[config.mk]
export PLATFORM = ihp-sg13g2
export DESIGN_NAME = ifu_fetch_unit
export DESIGN_NICKNAME = d
export VERILOG_FILES = /design/src/rtl/ifu_pkg.sv /design/src/rtl/ifu_fetch_unit_queue.sv /design/src/rtl/ifu_fetch_unit.sv
export SDC_FILE = /design/constraint.sdc
export NUM_CORES = 1
export LEC_CHECK = 0
export BUFFER_PORTS_ARGS = -buffer_cell sg13g2_buf_2
export CELL_PAD_IN_SITES_DETAIL_PLACEMENT = 0
export CELL_PAD_IN_SITES_GLOBAL_PLACEMENT = 1
export CORE_ASPECT_RATIO = 1.2
export CORE_MARGIN = 20
export CORE_UTILIZATION = 36
export CTS_CLUSTER_SIZE = 5
export DETAILED_ROUTE_END_ITERATION = 10
export HOLD_SLACK_MARGIN = 0.02
export PLACE_DENSITY_LB_ADDON = 0.2
export SLEW_MARGIN = 20
export SYNTH_ARGS = -nofsm -noshare
export SYNTH_HDL_FRONTEND = slang
export SYNTH_SLANG_ARGS = --single-unit
[constraint.sdc]
create_clock -name clk -period 1.8 [get_ports clk]
set_clock_uncertainty 0.15 [all_clocks]
set_input_delay 0.36 -clock clk [delete_from_list [all_inputs] [get_ports clk]]
set_output_delay 0.36 -clock clk [all_outputs]
set_load 0.03 [all_outputs]
[src/rtl/ifu_pkg.sv]
`timescale 1ns/1ps
// ---------------------------------------------------------------------------
// ifu_pkg
// Shared definitions for the instruction fetch unit:
//   - IFU_START_PC   : default architectural PC loaded on reset
//   - IFU_RST_ACTIVE : level of the synchronous reset that clears state
//   - ifu_state_e    : fetch FSM state encodings (IDLE/REQ/WAIT/DROP)
// ---------------------------------------------------------------------------
package ifu_pkg;

  localparam logic [63:0] IFU_START_PC   = 64'h0000_0000_8000_0000;
  localparam logic        IFU_RST_ACTIVE = 1'b0;

  typedef enum logic [1:0] {
    ST_IDLE = 2'd0,  // no request, waiting for queue credit
    ST_REQ  = 2'd1,  // request presented to instruction memory
    ST_WAIT = 2'd2,  // request accepted, response pending
    ST_DROP = 2'd3   // response pending but stale after a flush
  } ifu_state_e;

endpackage

[src/rtl/ifu_fetch_unit_queue.sv]
`timescale 1ns/1ps
// ---------------------------------------------------------------------------
// ifu_fetch_queue
// Synchronous FIFO holding {pc, instruction} pairs between the instruction
// memory response and the decode stage. Storage is registered, so the head
// output has no combinational path from the push side.
// Ports:
//   clk, rst         : clock, synchronous active-low reset
//   i_push/i_push_data : write one entry
//   i_pop            : consume the head entry (ignored when empty)
//   i_flush          : discard every entry; overrides push and pop
//   o_head           : head entry
//   o_count          : number of valid entries (log2(DEPTH)+1 bits)
//   o_full/o_empty   : occupancy flags
// ---------------------------------------------------------------------------
module ifu_fetch_queue
  import ifu_pkg::*;
#(
  parameter int WIDTH = 96,
  parameter int DEPTH = 4
) (
  input  logic                     clk,
  input  logic                     rst,
  input  logic                     i_push,
  input  logic [WIDTH-1:0]         i_push_data,
  input  logic                     i_pop,
  input  logic                     i_flush,
  output logic [WIDTH-1:0]         o_head,
  output logic [$clog2(DEPTH):0]   o_count,
  output logic                     o_full,
  output logic                     o_empty
);

  localparam int               PW       = $clog2(DEPTH);
  localparam logic [PW-1:0]    PTR_INC  = PW'(1);
  localparam logic [PW:0]      CNT_INC  = (PW + 1)'(1);
  localparam logic [PW:0]      CNT_FULL = (PW + 1)'(DEPTH);

  logic [WIDTH-1:0] r_mem [DEPTH];
  logic [PW-1:0]    r_wr_ptr;
  logic [PW-1:0]    r_rd_ptr;
  logic [PW:0]      r_count;
  logic             w_push_en;
  logic             w_pop_en;

  assign o_empty = (r_count == '0);
  assign o_full  = (r_count == CNT_FULL);
  assign o_count = r_count;
  assign o_head  = r_mem[r_rd_ptr];

  // A pop from an empty queue is a no-op; a push into a full queue is only
  // accepted when the head leaves in the same cycle.
  assign w_pop_en  = i_pop & ~o_empty;
  assign w_push_en = i_push & (~o_full | w_pop_en);

  // Storage, pointer and occupancy update; pointers wrap naturally.
  always_ff @(posedge clk) begin
    if (rst == IFU_RST_ACTIVE) begin
      r_wr_ptr <= '0;
      r_rd_ptr <= '0;
      r_count  <= '0;
      for (int i = 0; i < DEPTH; i++) begin
        r_mem[i] <= '0;
      end
    end else if (i_flush) begin
      r_wr_ptr <= '0;
      r_rd_ptr <= '0;
      r_count  <= '0;
    end else begin
      if (w_push_en) begin
        r_mem[r_wr_ptr] <= i_push_data;
        r_wr_ptr        <= r_wr_ptr + PTR_INC;
      end
      if (w_pop_en) begin
        r_rd_ptr <= r_rd_ptr + PTR_INC;
      end
      case ({w_push_en, w_pop_en})
        2'b10:   r_count <= r_count + CNT_INC;
        2'b01:   r_count <= r_count - CNT_INC;
        default: r_count <= r_count;
      endcase
    end
  end

endmodule

[src/rtl/ifu_fetch_unit.sv]
`timescale 1ns/1ps
// ---------------------------------------------------------------------------
// ifu_fetch_unit
// Owns the architectural fetch PC, issues at most one outstanding request on
// a valid/ready instruction-memory port, buffers responses in a fetch queue
// and hands them to decode with a valid/ready handshake. A trap or branch
// redirect flushes queued and in-flight fetches and restarts at the target.
// Ports:
//   clk, rst                   : clock, synchronous active-low reset
//   trap_valid_i/trap_pc_i     : trap redirect (highest priority)
//   br_valid_i/br_pc_i         : branch/jump redirect
//   imem_req_valid_o/_ready_i  : request handshake
//   imem_addr_o                : request address
//   imem_resp_valid_i/_data_i  : instruction response
//   inst_valid_o/inst_ready_i  : decode handshake
//   inst_o/inst_pc_o           : head instruction and its PC
// ---------------------------------------------------------------------------
module ifu_fetch_unit
  import ifu_pkg::*;
#(
  parameter int              XLEN     = 64,
  parameter int              INST_W   = 32,
  parameter logic [XLEN-1:0] START_PC = XLEN'(IFU_START_PC),
  parameter int              FQ_DEPTH = 4
) (
  input  logic              clk,
  input  logic              rst,
  input  logic              trap_valid_i,
  input  logic [XLEN-1:0]   trap_pc_i,
  input  logic              br_valid_i,
  input  logic [XLEN-1:0]   br_pc_i,
  output logic              imem_req_valid_o,
  input  logic              imem_req_ready_i,
  output logic [XLEN-1:0]   imem_addr_o,
  input  logic              imem_resp_valid_i,
  input  logic [INST_W-1:0] imem_resp_data_i,
  output logic              inst_valid_o,
  input  logic              inst_ready_i,
  output logic [INST_W-1:0] inst_o,
  output logic [XLEN-1:0]   inst_pc_o
);

  localparam int              CW         = $clog2(FQ_DEPTH) + 1;
  localparam int              QW         = XLEN + INST_W;
  localparam logic [XLEN-1:0] PC_INC     = XLEN'(INST_W / 8);
  localparam logic [XLEN-1:0] ALIGN_MASK = ~(XLEN'(2'b11));
  localparam logic [CW-1:0]   CNT_FULL   = CW'(FQ_DEPTH);
  localparam logic [CW-1:0]   CNT_ONE    = CW'(1);

  ifu_state_e       r_state;
  logic [XLEN-1:0]  r_pc;
  logic [XLEN-1:0]  r_req_pc;
  logic [XLEN-1:0]  r_addr;
  logic             r_req_valid;

  logic             w_redirect;
  logic [XLEN-1:0]  w_target_raw;
  logic [XLEN-1:0]  w_target;
  logic             w_hs;
  logic             w_push;
  logic             w_pop;
  logic [QW-1:0]    w_push_data;
  logic [QW-1:0]    w_head;
  logic [CW-1:0]    w_fq_count;
  logic [CW-1:0]    w_count_next;
  logic             w_fq_full;
  logic             w_fq_empty;
  logic             w_credit_idle;
  logic             w_credit_wait;

  // Redirect target selection: trap wins over branch.
  always_comb begin
    w_target_raw = br_pc_i;
    if (trap_valid_i) begin
      w_target_raw = trap_pc_i;
    end else begin
      w_target_raw = br_pc_i;
    end
  end

  assign w_redirect = trap_valid_i | br_valid_i;
  assign w_target   = w_target_raw & ALIGN_MASK;

  assign w_hs        = r_req_valid & imem_req_ready_i;
  assign w_pop       = inst_valid_o & inst_ready_i;
  // A response arriving together with a redirect belongs to the old stream.
  assign w_push      = (r_state == ST_WAIT) & imem_resp_valid_i & ~w_redirect;
  assign w_push_data = {r_req_pc, imem_resp_data_i};

  // Occupancy after this cycle's push/pop, used for the credit check that
  // decides whether a new request may follow a response.
  always_comb begin
    w_count_next = w_fq_count;
    if (w_push && !w_pop) begin
      w_count_next = w_fq_count + CNT_ONE;
    end else if (!w_push && w_pop) begin
      w_count_next = w_fq_count - CNT_ONE;
    end else begin
      w_count_next = w_fq_count;
    end
  end

  assign w_credit_idle = (w_fq_count < CNT_FULL);
  assign w_credit_wait = (w_count_next < CNT_FULL);

  ifu_fetch_queue #(
    .WIDTH (QW),
    .DEPTH (FQ_DEPTH)
  ) u_fq (
    .clk         (clk),
    .rst         (rst),
    .i_push      (w_push),
    .i_push_data (w_push_data),
    .i_pop       (w_pop),
    .i_flush     (w_redirect),
    .o_head      (w_head),
    .o_count     (w_fq_count),
    .o_full      (w_fq_full),
    .o_empty     (w_fq_empty)
  );

  assign inst_valid_o     = ~w_fq_empty;
  assign inst_o           = w_head[INST_W-1:0];
  assign inst_pc_o        = w_head[QW-1:INST_W];
  assign imem_req_valid_o = r_req_valid;
  assign imem_addr_o      = r_addr;

  // Fetch FSM with registered request outputs. r_addr always mirrors r_pc
  // while in REQ so the address is stable while the memory stalls.
  always_ff @(posedge clk) begin
    if (rst == IFU_RST_ACTIVE) begin
      r_state     <= ST_IDLE;
      r_pc        <= START_PC;
      r_req_pc    <= '0;
      r_addr      <= '0;
      r_req_valid <= 1'b0;
    end else begin
      case (r_state)
        ST_IDLE: begin
          if (w_redirect) begin
            r_pc        <= w_target;
            r_addr      <= w_target;
            r_req_valid <= 1'b1;
            r_state     <= ST_REQ;
          end else if (w_credit_idle) begin
            r_addr      <= r_pc;
            r_req_valid <= 1'b1;
            r_state     <= ST_REQ;
          end else begin
            r_state <= ST_IDLE;
          end
        end

        ST_REQ: begin
          if (w_hs) begin
            r_req_pc    <= r_pc;
            r_req_valid <= 1'b0;
            if (w_redirect) begin
              // The accepted request is stale; its response must be eaten.
              r_pc    <= w_target;
              r_state <= ST_DROP;
            end else begin
              r_pc    <= r_pc + PC_INC;
              r_state <= ST_WAIT;
            end
          end else if (w_redirect) begin
            r_pc    <= w_target;
            r_addr  <= w_target;
            r_state <= ST_REQ;
          end else begin
            r_state <= ST_REQ;
          end
        end

        ST_WAIT: begin
          if (w_redirect) begin
            r_pc <= w_target;
            if (imem_resp_valid_i) begin
              // The outstanding response is already here; discard it now.
              r_addr      <= w_target;
              r_req_valid <= 1'b1;
              r_state     <= ST_REQ;
            end else begin
              r_state <= ST_DROP;
            end
          end else if (imem_resp_valid_i) begin
            if (w_credit_wait) begin
              r_addr      <= r_pc;
              r_req_valid <= 1'b1;
              r_state     <= ST_REQ;
            end else begin
              r_state <= ST_IDLE;
            end
          end else begin
            r_state <= ST_WAIT;
          end
        end

        ST_DROP: begin
          if (imem_resp_valid_i) begin
            // Queue was flushed on entry, so credit is always available.
            r_req_valid <= 1'b1;
            r_state     <= ST_REQ;
            if (w_redirect) begin
              r_pc   <= w_target;
              r_addr <= w_target;
            end else begin
              r_addr <= r_pc;
            end
          end else if (w_redirect) begin
            r_pc    <= w_target;
            r_state <= ST_DROP;
          end else begin
            r_state <= ST_DROP;
          end
        end

        default: begin
          r_state     <= ST_IDLE;
          r_req_valid <= 1'b0;
        end
      endcase
    end
  end

endmodule

==> results.tsv, run 1 <==
metric	value	unit
status	finished, violations left	
violated checks	fanout limit	
FF+latch count, synth	588	
GRT Residual Overflow	0	
arrival time at the worst endpoint	1.28	ns
hold violation total from the final report	0	
Global Route Metal2 Usage	19.8	%
Worst-Margin Slew	0.269	ns
floorplan die height	460	um
fraction of layout cells with a size suffix above 1	17.7	%
average footprint of a synthesized cell	18.2	um^2
tightest slew margin relative to the limit	89.3	%
startpoint-to-endpoint class of the critical path	reg -> out	
tap cells	0	
final weighted congestion in routability-driven placement	0.566	
Initial Util	36.4	%
total power	39.4	mW
Placed Instances	4006	
area growth from synthesis to layout	37.3	%
initial antenna violation count	0	
Metal3 track demand over resource in global routing	14.9	%
max-slew violations	0	
number of nets at the end of the flow	4393	
setup-violating endpoint count in the final report	0	
Setup Total Neg Slack	0	ns
clk sink count	588	
sequential area share after synthesis	54.4	%
maximum clock frequency	558	MHz
sort of element at the end of the critical path	primary output	
vias in the first global route	24800	
nature of the critical path startpoint	flip-flop	
I/O pins	329	
number of max-fanout violations in the final report	1	
critical path data required time	1.29	ns
root buffer cell	buf_16	
pwr/cell area	542	nW/um^2
Residual DRC	0	
share of the clock period used by the worst path after layout	99.6	%
count of input and output buffers	324	
post-DR wirelength/cell	28.3	um
diode count	0	
DR vias	23100	
highest net fanout along the worst path	7	
maximum resistive drop on vdd	42.6	mV
minimum period implied by the final worst setup slack	1.79	ns
width of the chip	390	um
global-route wire length before repair	180000	um
fill count	8208	
maximum number of buffers from clock root to sink	4	
Global Route Usage Sum	8.60	%
Floorplan Core Area	145000	um^2
Max-cap violations	0	
total length of routed wires	120000	um
Vias per Instance	5.45	
busiest metal layer after global routing	Metal2	
primary flip-flop cell chosen by synthesis mapping	dfrbpq_1	
pin count of the biggest net entering global routing	17	
number of warning messages in the yosys log	1	
number of buffers created by CTS	167	
Metal4 Use GR	0.0916	%
Worst Hold Class	in -> reg	
Post-Synthesis Cell Area	52900	um^2
clock latency reported for the late side of the worst-skew pair	0.40	ns
RSZ-0062 raised after global routing	yes	
number of instances in the synthesized netlist	2913	
1st-pass router iterations	4	
area enclosed by the die boundary	179000	um^2
LEAKAGE	5080	nW
clock tree from TritonCTS	done	
number of unique standard cell types used by synthesis	36	
Core Rows	110	
clock transition at the register clock pins on the worst setup and hold paths after CTS	0.02	ns
post-detailed-route count of antenna-violating nets	0	
Max H-tree Level	5	
filler-free cell count of the finished design	4235	
number of design-rule violations left by the first detailed-router iteration	882	
half-perimeter wire length after detailed placement	94000	um
## kinds of logic after synthesis
| logic type | after synthesis | share of synthesized area, % |
|---|---|---|
| buffers and inverters | 527 | 8.06 |
| AND/OR/NAND/NOR | 876 | 13.8 |
| multiplexers | 183 | 9.90 |
| other | 1 | 0.0137 |
| AO/OA/AOI/OAI | 673 | 12.0 |
| flip-flops | 588 | 54.4 |
| XOR/XNOR | 65 | 1.78 |
## cell type report
class	count	area [um^2]	share of cell area [%]
clock buffers	177	8030	11.0
clock inverters	1	7.26	0.00999
inverters	213	1160	1.60
multi-input cells	1797	19800	27.3
flip-flops and latches	588	28800	39.6
tie cells	588	4270	5.87
repair buffers	871	10600	14.5
## what timing repair did
item	CTS	global route
resized for setup	114	42
hold buffers	32	0
endpoints found under the hold margin	128	0
endpoints found under the setup margin	97	131
setup buffers	6	14
pin swaps	1	10
## per-stage QoR
| stage | area [um^2] | setup WS [ns] | utilization (%) | hold WS, ns |
|---|---|---|---|---|
| global route | 72700 | -0.119 | 50.0 | 0.0666 |
| finish | 72700 | 0.00794 | 50.0 | 0.114 |
| global placement | 62800 | -0.136 | 43.2 | 0.128 |
| CTS | 72200 | -0.0725 | 49.7 | 0.0442 |
| floorplan | 57200 | 0.114 | - | 0.115 |
| detailed placement | 62800 | -0.259 | 43.2 | 0.131 |
## power by group
part	internal (mW)	total, mW	switching, mW
Combinational	0.672	1.66	0.986
Sequential	18.0	18.1	0.113
Clock	14.3	19.6	5.34
Total	33.0	39.4	6.44
## worst paths after layout
kind,depth (start not counted),to,slack (ns),startpoint
min reg2reg,2,u_fq.r_mem[0][46]$_SDFFCE_PN0P_,0.14,u_fq.r_mem[0][46]$_SDFFCE_PN0P_
min,5,r_pc[3]$_SDFF_PN0_,0.11,trap_pc_i[3]
max reg2reg,8,r_pc[61]$_SDFF_PN0_,0.12,r_pc[5]$_SDFF_PN0_
max,5,inst_pc_o[19],0.008,flip-flop
## synthesized netlist by cell type, types with 26 or more instances
library cell,instances,share of area [%]
nor2_1,60,0.82
buf_1,166,2.3
inv_1,213,2.2
mux2_1,87,3.0
mux4_1,96,6.9
nand2_1,417,5.7
dfrbpq_1,588,54
a21oi_1,213,3.7
buf_4,67,1.8
nand3_1,215,3.7
buf_2,69,1.2
a22oi_1,98,2.0
nand4_1,26,0.53
nand2b_1,67,1.1
xnor2_1,45,1.2
o21ai_1,350,6.0
## sequential cells by signal, summed over array words and instances (netlist names), named ones only
register / cells
u_fq.r_rd_ptr: 2
r_pc: 64
u_fq.r_wr_ptr: 2
u_fq.o_count: 3
imem_req_valid_o: 1
r_state: 2
u_fq.r_mem: 384
r_req_pc: 64
imem_addr_o: 64
## placed cells by master (no fill, tap or decap), drive strengths merged
cell type / n
xnor2: 45
mux2: 87
a22oi: 98
tiehi: 588
or2: 1
nor3: 29
dlygate4sd3: 32
or4: 2
nor2b: 17
nand2: 417
mux4: 96
a221oi: 3
nand4: 26
o21ai: 350
and2: 12
and3: 8
nor4: 11
or3: 2
buf: 1016
dfrbpq: 588
a21o: 9
nand3: 215
xor2: 20
nand3b: 2
and4: 6
nand2b: 67
nor2: 61
inv: 214
a21oi: 213
## routing by layer
| layer | wire length, um | vias up |
|---|---|---|
| Metal5 | 0 | - |
| Metal4 | 963 | 0 |
| Metal3 | 56800 | 150 |
| Metal2 | 62000 | 10300 |
| Metal1 | - | 12600 |
## worst max-delay path: stages, from the launching register on
cell      delay (ns)
dfrbpq_2        0.22
buf_8           0.09
buf_16          0.08
buf_16          0.08
mux4_1          0.30
buf_8           0.12
Power figures use the tool's default switching activity.
==> inputs of run 2 (changes only) <==
--- a/config.mk
+++ b/config.mk
@@ -14,7 +14,7 @@
 export CTS_CLUSTER_SIZE = 5
 export DETAILED_ROUTE_END_ITERATION = 10
 export HOLD_SLACK_MARGIN = 0.02
-export PLACE_DENSITY_LB_ADDON = 0.2
+export PLACE_DENSITY = 0.71
 export SLEW_MARGIN = 20
 export SYNTH_ARGS = -nofsm -noshare
 export SYNTH_HDL_FRONTEND = slang
==> run 2 against run 1 <==
Compared with the run above:
- the run ends with fanout limit, setup timing unresolved
- design area about the same
- wire length decreased by 2.0%
- sequential power about the same
- non-clock buffer count increased by 25
- worst hold slack got worse by 0.019 ns
- critical path type unchanged
- highest routed layer is now Metal5
==> results.tsv, run 2 (synthesized netlist as in run 1, its figures left out) <==
metric	value	unit
status	finished, violations left	
violated checks	fanout limit, setup timing	
final worst slack	-0.000422	ns
root buffer cell	buf_16	
maximum clock frequency	555	MHz
reg2reg setup slack	0.10	ns
LEAKAGE	5080	nW
maximum resistive drop on vdd	14.0	mV
pwr/cell area	541	nW/um^2
Worst-Margin Slew	0.263	ns
setup-violating endpoint count in the final report	1	
combinational share of power	4.1	%
stage delay of the slowest cell on the critical path	0.28	ns
highest net fanout along the worst path	8	
Max stage delay cell, worst path	mux4_1	
Initial Util	36.4	%
hold violation total from the final report	0	
DR vias	23300	
number of buffers created by CTS	167	
P_int	32.9	mW
floorplan die height	460	um
most common library cell in the layout ignoring fill and taps	tiehi	
RSZ-0062 raised after global routing	yes	
number of nets at the end of the flow	4418	
CP delay by family, top	buffers and inverters	
area enclosed by the die boundary	179000	um^2
fraction of layout cells with a size suffix above 1	17.4	%
minimum period implied by the final worst setup slack	1.80	ns
total power	39.3	mW
Vias per Instance	5.48	
area growth from synthesis to layout	37.2	%
maximum number of buffers from clock root to sink	4	
count of input and output buffers	324	
Floorplan Core Area	145000	um^2
vias in the first global route	24900	
max-slew violations	0	
Placed Instances	4032	
Core Rows	110	
sequential fraction of design power	46.1	%
pin count of the biggest net entering global routing	17	
post-DR wirelength/cell	27.5	um
diode count	0	
Global Route Usage Sum	8.48	%
share of the clock period used by the worst path after layout	100	%
clock tree from TritonCTS	done	
final core occ	50.0	%
I/O pins	329	
Max H-tree Level	5	
nature of the critical path startpoint	flip-flop	
number of flip-flops under the largest register name	384	
width of the chip	390	um
most frequent cells in the layout	tiehi, dfrbpq_1, nand2_1	
Residual DRC	0	
sort of element at the end of the critical path	primary output	
total length of routed wires	117000	um
final weighted congestion in routability-driven placement	0.566	
tap cells	0	
critical path data required time	1.29	ns
arrival time at the worst endpoint	1.29	ns
half-perimeter wire length after detailed placement	91200	um
clk sink count	588	
fill count	8171	
1st-pass router iterations	4	
number of max-fanout violations in the final report	1	
Worst Hold Class	in -> reg	
clock network power share	49.8	%
global-route wire length before repair	178000	um
tightest slew margin relative to the limit	89.5	%
startpoint-to-endpoint class of the critical path	reg -> out	
post-detailed-route count of antenna-violating nets	0	
sw frac	16.2	%
clock transition at the register clock pins on the worst setup and hold paths after CTS	0.02	ns
GRT Residual Overflow	0	
clock latency reported for the late side of the worst-skew pair	0.40	ns
number of design-rule violations left by the first detailed-router iteration	829	
Max-cap violations	0	
filler-free cell count of the finished design	4260	
largest register by flop count	u_fq.r_mem	
Buf+Inv Stages, Crit Path	4	
cell breakdown of the critical path	buf_8, buf_16, buf_16, mux4_1, buf_8	
initial antenna violation count	1	
NetSw	6.38	mW
==> run 2: area by class of cell <==
type | count | area [um^2] | share of cell area [%]
clock buffers | 177 | 8030 | 11.1
clock inverters | 1 | 7.26 | 0.0100
inverters | 213 | 1160 | 1.60
multi-input cells | 1797 | 19800 | 27.3
flip-flops and latches | 588 | 28800 | 39.7
tie cells | 588 | 4270 | 5.88
repair buffers | 896 | 10500 | 14.4
==> run 2: path summary, 6_finish.rpt <==
check                       start                    end  cells past startpoint
min reg2reg  r_pc[0]$_SDFFE_PN0P_   r_pc[0]$_SDFFE_PN0P_                      1
min             imem_resp_valid_i  r_state[0]$_SDFF_PN0_                      3
max                     flip-flop          inst_pc_o[13]                      5
max reg2reg   r_pc[31]$_SDFF_PN1_    r_pc[46]$_SDFF_PN0_                      8
==> run 2: worst register-to-register path: stages, from the launching register on <==
cell	delay, ns
dfrbpq_1	0.25
nand4_1	0.13
buf_2	0.12
nor3_2	0.14
buf_1	0.12
nand4_1	0.26
nor3_1	0.20
xnor2_1	0.13
a21oi_1	0.08
==> run 2: power groups by stage <==
stage               logic [mW]  clock network [mW]  registers (mW)
detailed placement        1.53                   0            18.3
floorplan                0.882                   0            18.3
global route              1.77                20.4            18.2
finish                    1.59                19.6            18.1
CTS                       1.59                19.8            18.1
global placement          1.54                   0            18.3
==> run 2: stage by stage <==
step / instance area (um^2) / hold WS (ns) / setup TNS (ns) / setup slack (ns)
floorplan: 57200 / 0.115 / 0 / 0.114
global placement: 62700 / 0.131 / -29.08 / -0.145
detailed placement: 62800 / 0.135 / -36.76 / -0.448
CTS: 72300 / 0.0269 / -3.08 / -0.0906
global route: 72600 / 0.0568 / -4.58 / -0.110
finish: 72600 / 0.0954 / -0.000422 / -0.000422
==> run 2: routing by layer <==
metal	vias up	GRT usage (%)	wire [um]
Metal2	10400	19.4	59900
Metal4	4	0	1150
Metal1	12700	-	-
Metal5	-	0	19
Metal3	231	14.9	56200
==> run 2: what timing repair did <==
action,CTS,global route
setup endpoints to repair,109,116
hold endpoints to repair,128,0
resized for setup,131,31
hold buffers,32,0
pin swaps,1,4
setup buffers,4,15
==> inputs of run 3 (changes only) <==
==> constraint.sdc (replaced) <==
create_clock -name clk -period 1.8 [get_ports clk]
set_clock_uncertainty 0.15 [all_clocks]
set_input_delay 0.09 -clock clk [delete_from_list [all_inputs] [get_ports clk]]
set_output_delay 0.09 -clock clk [all_outputs]
set_load 0.03 [all_outputs]
==> run 3 against run 2 <==
Compared with the run above:
- the run ends with fanout limit unresolved
- first-iteration DRC count is 9.3% lower
- core utilization is 0.29 points lower
- design area is 0.59% lower
- non-clock buffer count is 66 higher
- critical endpoint is now r_pc[59]$_SDFF_PN0_
- sequential power hardly changed
- clock-buffer cell count stayed put
- via count is 0.65% higher
==> results.tsv, run 3 (synthesized netlist as in run 1, its figures left out) <==
metric	value	unit
setup-violating endpoint count in the final report	0	
final worst hold slack	0.0643	ns
vias in the first global route	25200	
post-detailed-route count of antenna-violating nets	0	
filler-free cell count of the finished design	4326	
number of max-fanout violations in the final report	1	
hold path start	trap_valid_i	
detailed-routed wire length on Metal4	1230	um
Worst Hold Class	in -> reg	
reg2reg setup slack	0.09	ns
total length of routed wires	118000	um
GRT Residual Overflow	0	
DR vias	23500	
sort of element at the end of the critical path	flip-flop	
Max-cap violations	0	
startpoint-to-endpoint class of the critical path	reg -> reg	
Non-Filler Cell Area, Final	72200	um^2
area post-placement	61000	um^2
number of flip-flops under the largest register name	384	
Initial Util	36.4	%
maximum clock frequency	585	MHz
global-route wire length before repair	179000	um
count of input and output buffers	324	
pwr/cell area	547	nW/um^2
Setup Total Neg Slack	0	ns
max-slew violations	0	
clk sink count	588	
share of the clock period used by the worst path after layout	94.9	%
largest register by flop count	u_fq.r_mem	
Worst Hold Path EP	u_fq.r_wr_ptr[0]$_SDFFE_PP0P_	
area enclosed by the die boundary	179000	um^2
storage element area	28800	um^2
floorplan die height	460	um
I/O pins	329	
number of nets at the end of the flow	4484	
R2R depth	9	
Global Route Usage Sum	8.47	%
Placed Instances	3963	
clock tree from TritonCTS	done	
tightest slew margin relative to the limit	87.1	%
LEAKAGE	5090	nW
1st-pass router iterations	5	
hold violation total from the final report	0	
critical path data required time	1.92	ns
worst r2r dst	r_pc[59]$_SDFF_PN0_	
start of the worst register-to-register path	r_pc[16]$_SDFF_PN0_	
Metal2 wire length	60600	um
fill count	8174	
width of the chip	390	um
status	finished, violations left	
minimum period implied by the final worst setup slack	1.71	ns
stage delay of the slowest cell on the critical path	0.22	ns
maximum number of buffers from clock root to sink	4	
maximum resistive drop on vdd	11.0	mV
initial antenna violation count	1	
post-DR wirelength/cell	27.2	um
total power	39.5	mW
clock latency reported for the late side of the worst-skew pair	0.40	ns
clock transition at the register clock pins on the worst setup and hold paths after CTS	0.02	ns
Metal3 WL	55800	um
area growth from synthesis to layout	36.4	%
Max stage delay cell, worst path	dfrbpq_2	
fraction of layout cells with a size suffix above 1	15.3	%
most frequent cells in the layout	tiehi, dfrbpq_1, nand2_1	
number of design-rule violations left by the first detailed-router iteration	752	
pin count of the biggest net entering global routing	17	
Max H-tree Level	5	
Floorplan Core Area	145000	um^2
Vias per Instance	5.43	
number of buffers created by CTS	167	
Worst-Margin Slew	0.324	ns
violated checks	fanout limit	
root buffer cell	buf_16	
Multi-input gate area	19900	um^2
cell breakdown of the critical path	nand4_1, nor4_2, buf_2, nand4_1, buf_2, buf_4, nor4_2, xnor2_1, a21oi_1	
diode count	0	
final weighted congestion in routability-driven placement	0.568	
Residual DRC	0	
nature of the critical path startpoint	flip-flop	
half-perimeter wire length after detailed placement	89900	um
Hold Path Cell Cnt	6	
RSZ-0062 raised after global routing	yes	
tap cells	0	
most common library cell in the layout ignoring fill and taps	tiehi	
Core Rows	110	
arrival time at the worst endpoint	1.83	ns
highest net fanout along the worst path	8	
## run 3: changes by cell type in the layout (fill, tap and decap cells not counted), sizes merged
| cell | change |
|---|---|
| dlygate4sd3 | +145 |
| buf | -79 |
## run 3: repair_timing
item	4_1_cts	5_1_grt
hold buffers	177	0
pin swaps	2	11
resized for setup	5	36
hold endpoints to repair	292	0
setup buffers	1	7
setup endpoints to repair	29	111
## run 3: worst max path at each step
stage,from,end,slack [ns],cells past startpoint
floorplan,r_pc[4]$_SDFF_PN0_,r_pc[40]$_SDFF_PN0_,0.20,11
global placement,r_pc[12]$_SDFF_PN0_,r_pc[59]$_SDFF_PN0_,-0.02,8
detailed placement,trap_valid_i,u_fq.r_mem[1][28]$_SDFFCE_PN0P_,-0.1,11
CTS,flip-flop,inst_pc_o[6],0.001,4
global route,r_state[0]$_SDFF_PN0_,u_fq.r_mem[1][26]$_SDFFCE_PN0P_,-0.01,10
finish,r_pc[16]$_SDFF_PN0_,r_pc[59]$_SDFF_PN0_,0.09,9
## run 3: per-stage QoR
stage / setup slack (ns) / utilization (%)
CTS: 0.00116 / 49.6
floorplan: 0.205 / -
global route: -0.0105 / 49.7
finish: 0.0915 / 49.7
detailed placement: -0.0978 / 42.0
global placement: -0.0162 / 42.0
## run 3: cell type report
cell class	count	area share, %
clock buffer	177	11.1
multi-input combinational	1797	27.5
inverter	213	1.61
clock inverter	1	0.0101
tie	588	5.91
timing repair buffer	962	13.9
sequential	588	39.9
## run 3: layer usage
layer	track usage [%]	share of wire, %	up-vias
Metal1	-	-	12800
Metal2	19.6	52	10500
Metal3	14.7	47	168
Metal4	0.0681	1.0	2
Metal5	0	0.012	-
## run 3: worst max-delay path, delay by kind of cell (launching register included)
kind	cells	cell delay, ns
and+or+nand+nor	4	0.62
DFF	1	0.22
xor gates and xnor gates	1	0.12
buffers and inverters	3	0.41
AOI/OAI and AO/OA	1	0.07
## run 3: power breakdown
part | internal [mW] | total [mW] | switching (mW)
clock | 14.3 | 19.6 | 5.34
sequential | 18.0 | 18.1 | 0.125
combinational | 0.789 | 1.75 | 0.959
total | 33.1 | 39.5 | 6.42
